$ cat src/rtl/cpu_pkg.sv
// Shared CPU definitions: PC-select and branch-condition codes, opcodes,
// IR field positions and the fetch-unit state encoding.
package cpu_pkg;

    localparam logic [1:0] PS_HOLD      = 2'd0;
    localparam logic [1:0] PS_INCREMENT = 2'd1;
    localparam logic [1:0] PS_REL_JUMP  = 2'd2;
    localparam logic [1:0] PS_ABS_JUMP  = 2'd3;

    localparam logic [1:0] BC_ZERO     = 2'd0;
    localparam logic [1:0] BC_NZERO    = 2'd1;
    localparam logic [1:0] BC_NEGATIVE = 2'd2;
    localparam logic [1:0] BC_ALWAYS   = 2'd3;

    localparam logic [3:0] OP_NOP  = 4'h0;
    localparam logic [3:0] OP_ADD  = 4'h1;
    localparam logic [3:0] OP_SUB  = 4'h2;
    localparam logic [3:0] OP_AND  = 4'h3;
    localparam logic [3:0] OP_OR   = 4'h4;
    localparam logic [3:0] OP_LW   = 4'h5;
    localparam logic [3:0] OP_SW   = 4'h6;
    localparam logic [3:0] OP_ADDI = 4'h7;
    localparam logic [3:0] OP_LI   = 4'h8;
    localparam logic [3:0] OP_BEQ  = 4'h9;
    localparam logic [3:0] OP_BNE  = 4'hA;
    localparam logic [3:0] OP_BLT  = 4'hB;
    localparam logic [3:0] OP_J    = 4'hC;
    localparam logic [3:0] OP_JR   = 4'hD;
    localparam logic [3:0] OP_JAL  = 4'hE;
    localparam logic [3:0] OP_HALT = 4'hF;

    localparam int unsigned OPC_MSB = 15;
    localparam int unsigned OPC_LSB = 12;
    localparam int unsigned RD_MSB  = 11;
    localparam int unsigned RD_LSB  = 8;
    localparam int unsigned RS_MSB  = 7;
    localparam int unsigned RS_LSB  = 4;
    localparam int unsigned RT_MSB  = 3;
    localparam int unsigned RT_LSB  = 0;
    localparam int unsigned IMM_MSB = 7;
    localparam int unsigned IMM_LSB = 0;

    typedef enum logic [1:0] {
        FS_RUN      = 2'd0,
        FS_WAIT_MEM = 2'd1,
        FS_HALT     = 2'd2
    } fetch_state_e;

endpackage

$ cat src/rtl/branch_eval.sv
// Branch condition evaluator. The NEGATIVE condition is honoured only when
// PC_FETCH_NEG_BRANCH_EN is defined; otherwise it is never taken.
module branch_eval
    import cpu_pkg::*;
(
    input  logic [1:0] bc,
    input  logic       zero,
    input  logic       negative,
    output logic       taken
);

`ifndef PC_FETCH_NEG_BRANCH_EN
    logic unused_negative;
    assign unused_negative = negative;
`endif

    always_comb begin
        taken = 1'b0;
        case (bc)
            BC_ZERO:     taken = zero;
            BC_NZERO:    taken = ~zero;
`ifdef PC_FETCH_NEG_BRANCH_EN
            BC_NEGATIVE: taken = negative;
`else
            BC_NEGATIVE: taken = 1'b0;
`endif
            BC_ALWAYS:   taken = 1'b1;
            default:     taken = 1'b0;
        endcase
    end

endmodule

$ cat src/rtl/pc_fetch_unit.sv
// Program counter / instruction register owner with req/ready instruction fetch.
// Optional macro PC_FETCH_NEG_BRANCH_EN enables the NEGATIVE branch condition.
module pc_fetch_unit
    import cpu_pkg::*;
#(
    parameter int unsigned           PC_WIDTH    = 8,
    parameter int unsigned           INSTR_WIDTH = 16,
    parameter logic [PC_WIDTH-1:0]   RESET_PC    = '0
) (
    input  logic                   clk,
    input  logic                   reset,
    input  logic [1:0]             ps,
    input  logic [1:0]             bc,
    input  logic                   il,
    input  logic                   eoe,
    input  logic                   zero,
    input  logic                   negative,
    input  logic [PC_WIDTH-1:0]    abs_target,
    output logic                   imem_req,
    output logic [PC_WIDTH-1:0]    imem_addr,
    input  logic [INSTR_WIDTH-1:0] imem_rdata,
    input  logic                   imem_ready,
    output logic [3:0]             opcode,
    output logic [3:0]             rd,
    output logic [3:0]             rs,
    output logic [3:0]             rt,
    output logic [7:0]             imm,
    output logic [PC_WIDTH-1:0]    pc,
    output logic                   stall,
    output logic                   halted
);

    fetch_state_e           state_q, state_d;
    logic [PC_WIDTH-1:0]    pc_q, pc_d;
    logic [INSTR_WIDTH-1:0] ir_q, ir_d;
    logic [PC_WIDTH-1:0]    pc_next;
    logic [PC_WIDTH-1:0]    rel_off;
    logic                   taken;

    branch_eval u_branch_eval (
        .bc       (bc),
        .zero     (zero),
        .negative (negative),
        .taken    (taken)
    );

    assign rel_off = PC_WIDTH'($signed(ir_q[IMM_MSB:IMM_LSB]));

    always_comb begin
        pc_next = pc_q;
        case (ps)
            PS_HOLD:      pc_next = pc_q;
            PS_INCREMENT: pc_next = pc_q + PC_WIDTH'(1);
            PS_REL_JUMP:  pc_next = taken ? (pc_q + rel_off) : (pc_q + PC_WIDTH'(1));
            PS_ABS_JUMP:  pc_next = abs_target;
            default:      pc_next = pc_q;
        endcase
    end

    always_comb begin
        state_d = state_q;
        pc_d    = pc_q;
        ir_d    = ir_q;
        case (state_q)
            FS_RUN: begin
                if (eoe) begin
                    state_d = FS_HALT;
                end else if (il && !imem_ready) begin
                    // PC is held on a missed fetch so imem_addr stays stable through WAIT_MEM.
                    state_d = FS_WAIT_MEM;
                end else begin
                    if (il) ir_d = imem_rdata;
                    pc_d = pc_next;
                end
            end
            FS_WAIT_MEM: begin
                if (eoe) begin
                    state_d = FS_HALT;
                end else if (imem_ready) begin
                    ir_d    = imem_rdata;
                    state_d = FS_RUN;
                end
            end
            FS_HALT: state_d = FS_HALT;
            default: state_d = FS_RUN;
        endcase
    end

    always_ff @(posedge clk) begin
        if (reset) begin
            state_q <= FS_RUN;
            pc_q    <= RESET_PC;
            ir_q    <= '0;
        end else begin
            state_q <= state_d;
            pc_q    <= pc_d;
            ir_q    <= ir_d;
        end
    end

    assign imem_req  = ((state_q == FS_RUN) && il) || (state_q == FS_WAIT_MEM);
    assign imem_addr = pc_q;
    assign stall     = (state_q == FS_WAIT_MEM);
    assign halted    = (state_q == FS_HALT);
    assign pc        = pc_q;
    assign opcode    = ir_q[OPC_MSB:OPC_LSB];
    assign rd        = ir_q[RD_MSB:RD_LSB];
    assign rs        = ir_q[RS_MSB:RS_LSB];
    assign rt        = ir_q[RT_MSB:RT_LSB];
    assign imm       = ir_q[IMM_MSB:IMM_LSB];

endmodule

$ cat config.mk
export PLATFORM = ihp-sg13g2
export DESIGN_NAME = pc_fetch_unit
export DESIGN_NICKNAME = d
export VERILOG_FILES = /design/src/rtl/cpu_pkg.sv /design/src/rtl/branch_eval.sv /design/src/rtl/pc_fetch_unit.sv
export SDC_FILE = /design/constraint.sdc
export NUM_CORES = 1
export LEC_CHECK = 0
export CORE_UTILIZATION = 40
export DETAILED_ROUTE_END_ITERATION = 12
export DONT_BUFFER_PORTS = 1
export SLEW_MARGIN = 20
export SYNTH_ARGS = -nofsm -noshare
export SYNTH_HDL_FRONTEND = slang
export SYNTH_HIERARCHICAL = 1
export SYNTH_SLANG_ARGS = --single-unit
$ cat constraint.sdc
create_clock -name clk -period 1.7 [get_ports clk]
set_input_delay 0.085 -clock clk [delete_from_list [all_inputs] [get_ports clk]]
set_output_delay 0.085 -clock clk [all_outputs]
set_load 0.005 [all_outputs]
# Word level (Yosys, flattened, before mapping)
# Cells that the tools add are included.
[classes]
addsub = 2
n_mul = 0
div = 0
order_cmp = 0
n_eq_ne = 15
shifts = 0
mux = 14
n_bitwise = 4
n_reduce_logical = 11
[op_table]
columns = ["cell", "n"]
rows = [
  ["16-bit two-way mux", 5],
  ["16-bit case mux with 2 select lines", 1],
  ["8-bit case mux with 3 select lines", 1],
  ["2-bit equality test, second input constant", 5],
  ["2-bit != test, second input constant", 5],
  ["8-bit by 1-bit adder with 8-bit output, second input constant", 1],
  ["8-bit adder", 1],
  ["2-bit two-way mux", 4],
  ["8-bit two-way mux", 1],
  ["2-bit by 1-bit equality test with 1-bit output, second input constant", 3],
  ["2-bit logical NOT", 3],
  ["3-bit != test, second input constant", 2],
  ["2-bit case mux with 3 select lines", 1],
  ["6-bit AND reduction", 1],
  ["1-bit inverter", 4],
  ["1-bit case mux with 4 select lines", 1],
  ["4-bit AND reduction", 1],
  ["1-bit logical AND", 2],
  ["2-bit AND reduction", 1],
  ["2-bit nonzero test", 1],
  ["1-bit logical NOT", 1],
  ["1-bit logical OR", 1],
]
[word_totals]
ff_bits = 26
latch_bits = 0
mem_bits_rw = 0
romBits = 0
input_bits = 35
output_inout_bits = 43
wordCells = 49
memories = 0

# Logic depth before layout (Yosys ltp)
# Gate-level depths: netlist (run 1).
[depth]
depth_word = 5
depth_mapped = 8
mapped_depth_nobuf = 8

# By module
# Netlist (run 1), hierarchy kept.
[by_module_without_submodules]
columns = ["module", "n_inst", "cells_each", "area_per_inst_um2", "seq_area_each_um2"]
rows = [
  ["pc_fetch_unit", 1, 240, 3238.4, 1273.7],
  ["branch_eval", 1, 2, 23.6, 0.0],
]

# Worst setup path before layout (run 1)
# Ideal clock, no wire load.
[synth_timing]
kind = "flip-flop to flip-flop"
startpoint = "register pc_q[0] (netlist: imem_addr[0])"
endpoint = "register pc_q[5] (netlist: imem_addr[5])"
setup_ns = 0.125
arrival_ns = 1.110
required_ns = 1.575
slack_ns = 0.465
stages_incl_launch_ff = 8
path_buffers = 1
period_less_slack_ns = 1.235
cell_sequence = "dfrbpq_1 a22oi_1 or3_2 buf_4 a221oi_1 nor3_1 a221oi_1 a21oi_1"
[synth_via]
elab_chain_cells = 3
word_cells_on_any_way = 4
cone_classes = "2 x add/sub; 2 x mux"
[synth_rtl]
columns = ["item", "line_no", "source"]
rows = [
  ["start: declaration", "pc_fetch_unit.sv:34", "logic [PC_WIDTH-1:0] pc_q, pc_d;"],
  ["start signal: assignment", "pc_fetch_unit.sv:96", "pc_q <= pc_d;"],
  ["8-bit by 1-bit adder with 8-bit output / 8-bit adder (equally long branches)", "pc_fetch_unit.sv:53, pc_fetch_unit.sv:54", ""],
  ["8-bit two-way mux", "pc_fetch_unit.sv:54", "PS_REL_JUMP: pc_next = taken ? (pc_q + rel_off) : (pc_q + PC_WIDTH'(1));"],
  ["8-bit case mux with 3 select lines *", "pc_fetch_unit.sv:51", "case (ps)"],
]
# Mark *: on every way between the ends. The rest lies on a longest branch, timed or not.
# A chain may end at the register's enable or synchronous reset.

# Final worst setup path (run 1)
[layout_timing]
startpoint = "register state_q[1]"
endpoint = "register ir_q[7]"
[layout_via]
elab_chain_cells = 3
word_cells_on_any_way = 10
cone_classes = "6 x eq/ne; 1 x mux; 3 x reduce/logical"
[layout_rtl]
columns = ["item", "line_no", "source"]
rows = [
  ["start: declaration", "pc_fetch_unit.sv:33", "fetch_state_e state_q, state_d;"],
  ["start signal: assignment", "pc_fetch_unit.sv:95", "state_q <= state_d;"],
  ["2-bit by 1-bit equality test with 1-bit output / 2-bit logical NOT (equally long branches)", "pc_fetch_unit.sv:64", "case (state_q)"],
  ["2-bit != test (no line) / 2-bit nonzero test (equally long branches)", "--", ""],
  ["6-bit AND reduction (no line)", "--", ""],
  ["end signal: assignment", "pc_fetch_unit.sv:97", "ir_q <= ir_d;"],
  ["end: declaration", "pc_fetch_unit.sv:35", "logic [INSTR_WIDTH-1:0] ir_q, ir_d;"],
]
# Parallel ways exist; a longest one is shown, timed or not.

==> flow_metrics.py, run 1 <==
metrics = {
    "floorplan": {
        "rows": 23,
        "die-height_um": 125,
        "die_w_um": 125,
        "initial_utilization_pct": 41.8,
        "die_area_sq_um": 15700,
        "ios": 78,
        "core_sq_um": 7800,
        "num_tap_cells": 0,
    },
    "final_layout": {
        "fin_cells": 281,
        "fill_cells": 473,
        "final_common_cell": "nand2_1",
        "drive_gt1_share_pct": 2.85,
        "mostFrequentLayoutCells": "43 x nand2_1, 26 x dfrbpq_1, 26 x tiehi",
        "multiInputGateArea_sq_um": 1740,
        "nets": 316,
        "regArea_sq_um": 1270,
        "antenna_cells": 0,
        "synthToLayoutAreaGrowth_pct": 14.7,
    },
    "sta": {
        "relSlewSlack_pct": 88.4,
        "min_period_over_period_pct": 89.6,
        "skew_ps": 5.67,
        "finalHoldViolCount": 0,
        "fmax_mhz": 657,
        "setup_tns_ps": 0,
        "worst_slack_ps": 177,
        "tightest_slew_ps": 291,
        "drv_fanout": 0,
        "finalSetupViolations": 0,
        "drv_slew": 0,
        "timing.final.crit_period_ps": 1520,
        "rsz0062_at_grt": "no",
    },
    "worst_setup_path": {
        "r2r-start": "state_q[1]",
        "cp_max_fo": 8,
        "endpoint_kind": "flip-flop",
        "crit_chain": "inv_1 > o21ai_1 > nor2_1 > and2_1 > buf_1 > nand2_1 > a21oi_1 > dlygate4sd3_1",
        "cp_data_arrival_time_ps": 1600,
        "critPathTopFamily": "buffers and inverters",
        "r2r-end": "ir_q[7]",
        "cp_slowest_cell": "dlygate4sd3_1",
        "path_class": "reg2reg",
        "worst-endpoint-required_ps": 1780,
        "reg2reg_depth": 8,
        "path_buf_inv": 3,
        "worstSetupStartpointType": "flip-flop",
        "slowest_delay_ps": 370,
        "r2r_slack_ps": 180,
    },
    "synthesis": {
        "ys_seq_area_share_pct": 39.0,
        "syn_avg_cell_area_sq_um": 13.5,
        "netlist_area_sq_um": 3260,
        "yosysWarningCount": 4,
        "ys_types": 28,
        "synth_cells": 242,
        "synth_ff_type": "dfrbpq_1",
        "ys_ff_latch": 26,
    },
    "clocking": {
        "cts.sinks": 26,
        "clk_path_buf_depth": 2,
        "clk_pin_slew_ps": 50,
        "cts_inserted_buffers": 5,
        "tritoncts": "built",
        "root_buffer": "buf_4",
        "htree_levels": 2,
        "cts.repair.resized": 0,
        "clock_latency_ps": 200,
    },
    "grt": {
        "grt_overflow": 0,
        "track_usage_pct": 6.45,
        "grt_pass1_wl_um": 11100,
        "first_global_vias": 1666,
        "antenna_found_initial": 0,
        "grt_max_degree": 21,
    },
    "detailed_routing": {
        "vias": 1712,
        "dr_wl_metal3_um": 3350,
        "viasPerCell": 6.09,
        "metal2_length_um": 3850,
        "wl_um": 7390,
        "drtPass1Iterations": 4,
        "drc": 0,
        "avgRoutedWirePerCell_um": 26.3,
        "drtIter0Drc": 92,
        "wl_metal4_um": 192,
        "drtAntennaViolNets": 0,
    },
    "place": {
        "hpwl_um": 5570,
        "port_buffers": 0,
        "dpl.cell_count": 252,
        "gp_congestion": 0.515,
        "pre_cts_slack_ps": 311,
    },
    "worst_hold_path": {
        "hold_end": "state_q[1]",
        "hp-class": "in2reg",
        "holdCritStartpoint": "eoe",
        "hold_depth": 2,
    },
    "power_and_ir_drop": {
        "pwr-share-seq_pct": 68.6,
        "p_total_uw": 1280,
        "leakage_uw": 0.270,
        "p_sw_share_pct": 19.2,
        "p_comb_share_pct": 11.9,
        "switchingPower_uw": 246,
        "power_frac_clock_pct": 19.5,
        "vdd_ir_drop_max_v": 0.00195,
        "internal-power_uw": 1040,
        "powerDensity_nw_per_um2": 343,
    },
    "flow_run": {
        "cap_violations": 0,
    },
    "outcome": {
        "status": "finished, final reports clean",
    },
}
## power groups by stage
stage | clock network, uW | logic [uW] | registers (uW)
after floorplan | 0 | 104 | 885
after global placement | 0 | 117 | 894
after detailed placement | 0 | 119 | 895
after CTS | 267 | 150 | 882
after global routing | 287 | 172 | 885
final | 250 | 153 | 881
## final cells by class
class | count | share of cell area, %
timing repair buffer | 33 | 11.0
clock buffer | 5 | 1.94
tie | 26 | 5.04
sequential | 26 | 34.0
inverter | 8 | 1.16
multi-input combinational | 181 | 46.5
clock inverter | 2 | 0.291
## cells in the mapped netlist (2+ instances only)
| cell | instances | area [sq um] |
|---|---|---|
| dfrbpq_1 | 26 | 1270 |
| and3_1 | 2 | 25.4 |
| o21ai_1 | 17 | 154 |
| a21oi_1 | 24 | 218 |
| xnor2_1 | 12 | 174 |
| or4_1 | 2 | 29.0 |
| or2_1 | 3 | 27.2 |
| or3_2 | 2 | 29.0 |
| inv_1 | 8 | 43.5 |
| nand3_1 | 7 | 63.5 |
| nor4_1 | 2 | 21.8 |
| nand2b_1 | 5 | 45.4 |
| buf_1 | 24 | 174 |
| nor2b_1 | 6 | 54.4 |
| a21o_1 | 4 | 50.8 |
| nor2_1 | 15 | 109 |
| nand2_1 | 43 | 312 |
| a221oi_1 | 8 | 116 |
| a22oi_1 | 8 | 86.8 |
| nand4_1 | 3 | 32.7 |
| nor3_1 | 6 | 54.4 |
| and2_1 | 9 | 81.6 |
## cells by family after synthesis
| family | after synthesis | synth area share, % |
|---|---|---|
| AO/OA/AOI/OAI | 61 | 19.2 |
| AND/OR/NAND/NOR | 106 | 27.8 |
| buffers and inverters | 34 | 7.40 |
| flip-flops | 26 | 39.0 |
| other | 1 | 0.222 |
| multiplexers | 1 | 0.556 |
| XOR/XNOR | 13 | 5.78 |
## flip-flops by register name, indices dropped and copies added (netlist names)
signal	cells
ir_q	16
state_q	2
imem_addr	8
## worst max-delay path by stage
stage / start / end / slack [ps] / cells past startpoint
after global routing: state_q[1] / ir_q[7] / 30 / 8
final: state_q[1] / ir_q[7] / 180 / 8
after detailed placement: ir_q[0] / imem_addr[5] / 310 / 6
after floorplan: imem_addr[0] / imem_addr[5] / 470 / 7
after CTS: state_q[1] / ir_q[7] / 180 / 8
after global placement: ir_q[0] / imem_addr[5] / 330 / 6
## worst register-to-register path, stage by stage, from the launching register on
cell and delay (ps):
dfrbpq_1 190, inv_1 60, o21ai_1 100, nor2_1 100
and2_1 220, buf_1 210, nand2_1 90, a21oi_1 70
dlygate4sd3_1 370
## metrics by stage
stage	hold slack, ps	area [sq um]	utilization [%]
6_report	33.5	3740	47.9
5_1_grt	35.7	3740	47.9
4_1_cts	26.0	3720	47.7
3_5_place_dp	153	3330	42.6
3_3_place_gp	149	3330	42.6
2_1_floorplan	145	3440	-
## per-layer routing
layer	vias up	share of wire, %	GRT usage, %
Metal1	897	-	-
Metal2	779	52	16.2
Metal3	36	45	10.3
Metal4	0	2.6	0
Metal5	-	0	0
## repair_timing
item / 4_1_cts / 5_1_grt
hold buffers: 19 / 0
setup buffers: 0 / 0
hold endpoints to repair: 20 / 0
Power figures use the tool's default switching activity.
==> inputs of run 2 (changes only) <==
--- a/config.mk
+++ b/config.mk
@@ -5,9 +5,13 @@
 export SDC_FILE = /design/constraint.sdc
 export NUM_CORES = 1
 export LEC_CHECK = 0
+export CELL_PAD_IN_SITES_DETAIL_PLACEMENT = 0
+export CELL_PAD_IN_SITES_GLOBAL_PLACEMENT = 1
 export CORE_UTILIZATION = 40
 export DETAILED_ROUTE_END_ITERATION = 12
 export DONT_BUFFER_PORTS = 1
+export PLACE_DENSITY_LB_ADDON = 0.1
+export REMOVE_ABC_BUFFERS = 1
 export SLEW_MARGIN = 20
 export SYNTH_ARGS = -nofsm -noshare
 export SYNTH_HDL_FRONTEND = slang
==> flow_metrics.py, run 2 (synthesized netlist as in run 1, its figures left out) <==
metrics = {
    "outcome": {
        "status": "finished, final reports clean",
    },
    "sta": {
        "min_period_over_period_pct": 84.1,
        "timing.final.crit_period_ps": 1430,
        "relSlewSlack_pct": 87.3,
        "setup_tns_ps": 0,
        "rsz0062_at_grt": "no",
        "finalHoldViolCount": 0,
        "tightest_slew_ps": 318,
        "drv_slew": 0,
        "finalSetupViolations": 0,
        "drv_fanout": 0,
        "skew_ps": 6.03,
        "fmax_mhz": 699,
    },
    "worst_hold_path": {
        "hp-class": "in2reg",
    },
    "detailed_routing": {
        "avgRoutedWirePerCell_um": 27.0,
        "drtIter0Drc": 73,
        "viasPerCell": 6.15,
        "drtPass1Iterations": 4,
        "vias": 1722,
        "drc": 0,
        "wl_um": 7560,
        "drtAntennaViolNets": 0,
    },
    "worst_setup_path": {
        "cp_slowest_cell": "or4_1",
        "cp_num_cells": 7,
        "cp_data_arrival_time_ps": 1510,
        "reg2reg_depth": 7,
        "crit_chain": "buf_1 > and2_1 > a21oi_1 > a221oi_1 > or4_1 > a221oi_1 > a21oi_1",
        "critPathTopFamily": "compound AO/OA/AOI/OAI gates",
        "endpoint_kind": "flip-flop",
        "path_class": "reg2reg",
        "path_buf_inv": 1,
        "slowest_delay_ps": 240,
        "crit_start": "imem_addr[2]",
        "r2r-start": "imem_addr[2]",
        "crit_end": "imem_addr[7]",
        "cp_max_fo": 5,
        "worst-endpoint-required_ps": 1780,
        "r2r_slack_ps": 270,
        "r2r-end": "imem_addr[7]",
        "worstSetupStartpointType": "flip-flop",
    },
    "clocking": {
        "htree_levels": 2,
        "cts.sinks": 26,
        "cts_inserted_buffers": 5,
        "root_buffer": "buf_4",
        "clk_pin_slew_ps": 50,
        "tritoncts": "built",
        "cts.repair.resized": 0,
        "clk_path_buf_depth": 2,
        "clock_latency_ps": 200,
    },
    "final_layout": {
        "multiInputGateArea_sq_um": 1740,
        "synthToLayoutAreaGrowth_pct": 14.5,
        "final_common_cell": "nand2_1",
        "nets": 315,
        "fill_cells": 487,
        "mostFrequentLayoutCells": "43 x nand2_1, 26 x dfrbpq_1, 26 x tiehi",
        "largest_reg_flops": 16,
        "antenna_cells": 0,
        "largest_register": "ir_q",
        "regArea_sq_um": 1270,
        "drive_gt1_share_pct": 2.86,
    },
    "place": {
        "port_buffers": 0,
        "gp_congestion": 0.489,
        "hpwl_um": 5620,
    },
    "floorplan": {
        "core_sq_um": 7800,
        "num_tap_cells": 0,
        "die-height_um": 125,
        "die_w_um": 125,
        "rows": 23,
        "die_area_sq_um": 15700,
        "ios": 78,
        "initial_utilization_pct": 41.8,
    },
    "grt": {
        "grt_pass1_wl_um": 11500,
        "grt_max_degree": 21,
        "track_usage_pct": 6.77,
        "first_global_vias": 1689,
        "antenna_found_initial": 0,
        "grt_overflow": 0,
    },
    "flow_run": {
        "cap_violations": 0,
    },
    "power_and_ir_drop": {
        "powerDensity_nw_per_um2": 346,
        "p_total_uw": 1290,
        "leakage_uw": 0.265,
        "vdd_ir_drop_max_v": 0.00398,
    },
}
## run 2: cell types whose count changed in the layout (fill, tap and decap cells not counted), sizes merged
cell and delta:
buf -1
## run 2: report_power, final
part / switching (uW) / total [uW] / internal, uW
Combinational: 88.5 / 157 / 68.2
Clock: 145 / 258 / 113
Sequential: 22.3 / 878 / 856
## run 2: final cells by class
cell class | instances | area share (%)
Clock inverter | 2 | 0.292
Inverter | 8 | 1.17
Timing Repair Buffer | 32 | 10.8
Clock buffer | 5 | 1.94
Multi-Input combinational cell | 181 | 46.6
Sequential cell | 26 | 34.1
Tie cell | 26 | 5.05
## run 2: layer usage
layer	vias to the layer above	track usage (%)	routed length [um]
Metal2	791	17.4	3960
Metal1	891	-	-
Metal3	40	10.5	3370
Metal5	-	0	0
Metal4	0	0	242
## run 2: worst min-delay path by stage
stage	from	endpoint	slack (ps)	cells after the start
global route	imem_rdata[9]	ir_q[9]	10	2
CTS	eoe	state_q[1]	5	2
global placement	reset	ir_q[15]	150	1
floorplan	reset	ir_q[0]	140	1
detailed placement	reset	ir_q[15]	150	1
finish	imem_rdata[9]	ir_q[9]	10	2
## run 2: timing repair
item / CTS / global route
hold endpoints to repair: 20 / 1
setup buffers: 0 / 0
hold buffers: 18 / 1
## run 2: stage by stage
step,hold slack (ps),setup slack [ps],cells,cell area (sq um),utilization [%]
global route,11.4,165,280,3730,47.8
global placement,146,332,251,3320,42.5
floorplan,138,459,241,3250,-
detailed placement,146,331,251,3320,42.5
CTS,5.34,288,276,3700,47.4
finish,13.7,270,280,3730,47.8
==> inputs of run 3 (changes only) <==
==> constraint.sdc (replaced) <==
create_clock -name clk -period 1.15 [get_ports clk]
set_input_delay 0.0575 -clock clk [delete_from_list [all_inputs] [get_ports clk]]
set_output_delay 0.0575 -clock clk [all_outputs]
set_load 0.005 [all_outputs]
==> flow_metrics.py, run 3 (synthesized netlist as in run 1, its figures left out) <==
metrics = {
    "outcome": {
        "status": "complete, but fails checks",
        "violations": "setup timing",
    },
    "power_and_ir_drop": {
        "p_total_uw": 1930,
        "vdd_ir_drop_max_v": 0.00563,
        "leakage_uw": 0.245,
        "powerDensity_nw_per_um2": 476,
    },
    "final_layout": {
        "fin_cells": 317,
        "largest_register": "ir_q",
        "drive_gt1_share_pct": 5.99,
        "final_common_cell": "buf_1",
        "mostFrequentLayoutCells": "45 x buf_1, 43 x nand2_1, 26 x tiehi",
        "largest_reg_flops": 16,
        "synthToLayoutAreaGrowth_pct": 24.2,
        "nets": 352,
        "antenna_cells": 0,
    },
    "sta": {
        "tightest_slew_ps": 314,
        "rsz0062_at_grt": "yes",
        "holdWs_ps": 26.5,
        "relSlewSlack_pct": 87.5,
        "fmax_mhz": 783,
        "finalHoldViolCount": 0,
        "drv_fanout": 0,
        "drv_slew": 0,
        "skew_ps": 5.60,
        "timing.final.crit_period_ps": 1280,
        "min_period_over_period_pct": 111,
        "worst_slack_ps": -127,
        "finalSetupViolations": 3,
    },
    "detailed_routing": {
        "drtPass1Iterations": 4,
        "vias": 1821,
        "drtAntennaViolNets": 0,
        "wl_um": 7660,
        "avgRoutedWirePerCell_um": 24.2,
        "drtIter0Drc": 73,
        "viasPerCell": 5.74,
        "drc": 0,
    },
    "floorplan": {
        "die_w_um": 125,
        "rows": 23,
        "ios": 78,
        "core_sq_um": 7800,
        "num_tap_cells": 0,
        "die-height_um": 125,
        "die_area_sq_um": 15700,
        "initial_utilization_pct": 41.8,
    },
    "grt": {
        "grt_pass1_wl_um": 12100,
        "antenna_found_initial": 0,
        "track_usage_pct": 6.96,
        "grt_overflow": 0,
        "grt_max_degree": 20,
        "first_global_vias": 1892,
    },
    "clocking": {
        "clk_pin_slew_ps": 50,
        "cts_inserted_buffers": 5,
        "tritoncts": "built",
        "root_buffer": "buf_4",
        "cts.sinks": 26,
        "clk_path_buf_depth": 2,
        "clock_latency_ps": 200,
        "htree_levels": 2,
    },
    "worst_hold_path": {
        "holdCritStartpoint": "abs_target[4]",
        "hold_depth": 2,
        "hold_end": "imem_addr[4]",
        "hp-class": "in2reg",
    },
    "worst_setup_path": {
        "r2r-start": "ir_q[0]",
        "cp_data_arrival_time_ps": 1350,
        "cp_max_fo": 4,
        "worstSetupStartpointType": "flip-flop",
        "r2r_slack_ps": -130,
        "r2r-end": "imem_addr[6]",
        "reg2reg_depth": 8,
        "endpoint_kind": "flip-flop",
        "path_class": "reg2reg",
        "worst-endpoint-required_ps": 1220,
    },
    "place": {
        "dpl.cell_count": 284,
        "hpwl_um": 5930,
        "gp_congestion": 0.490,
        "pre_cts_slack_ps": -128,
        "port_buffers": 0,
    },
    "flow_run": {
        "cap_violations": 0,
    },
}
-- run 3: what timing repair did --
action	in CTS	in global routing
setup buffers	2	3
endpoints found under the setup margin	5	23
pin swaps	11	11
hold endpoints to repair	20	0
hold buffers	19	0
resized for setup	2	8
-- run 3: cell type report --
type / instances / area [sq um]
flip-flops and latches: 26 / 1280
tie cells: 26 / 189
multi-input cells: 181 / 1750
clock buffers: 5 / 72.6
inverters: 8 / 43.5
clock inverters: 2 / 10.9
fillers: 495 / 3750
repair buffers: 69 / 704
-- run 3: power breakdown --
group | total (uW) | switching [uW] | internal (uW)
combinational | 265 | 144 | 121
clock | 376 | 209 | 167
sequential | 1290 | 23.4 | 1270
total | 1930 | 376 | 1550
-- run 3: critical path: stages, from the launching register on --
cell      delay, ps
dfrbpq_1        190
a22oi_1         110
or4_1           270
buf_1           100
a221oi_1        170
nor4_2           80
buf_1            90
buf_1            70
o21ai_1          70
-- run 3: how the worst max path moves through the flow --
stage	startpoint	to	slack [ps]
after detailed placement	ir_q[1]	imem_addr[7]	-130
after CTS	ir_q[0]	imem_addr[7]	-130
final	ir_q[0]	imem_addr[6]	-130
after floorplan	imem_addr[0]	imem_addr[5]	-90
after global routing	ir_q[0]	imem_addr[6]	-210
after global placement	ir_q[1]	imem_addr[7]	-100
-- run 3: per-stage QoR --
stage,cell area (sq um),utilization (%),TNS [ps]
after floorplan,3250,-,-159
after global placement,3570,45.8,-204
after detailed placement,3570,45.8,-275
after CTS,3980,51.0,-301
after global routing,4050,51.9,-695
final,4050,51.9,-340
-- run 3: per-layer routing --
layer   routed length, um  part of all wire (%)  GRT usage [%]
Metal5                  0                     0              0
Metal2               4080                    53           17.0
Metal4                129                   1.7          0.244
Metal3               3450                    45           11.3
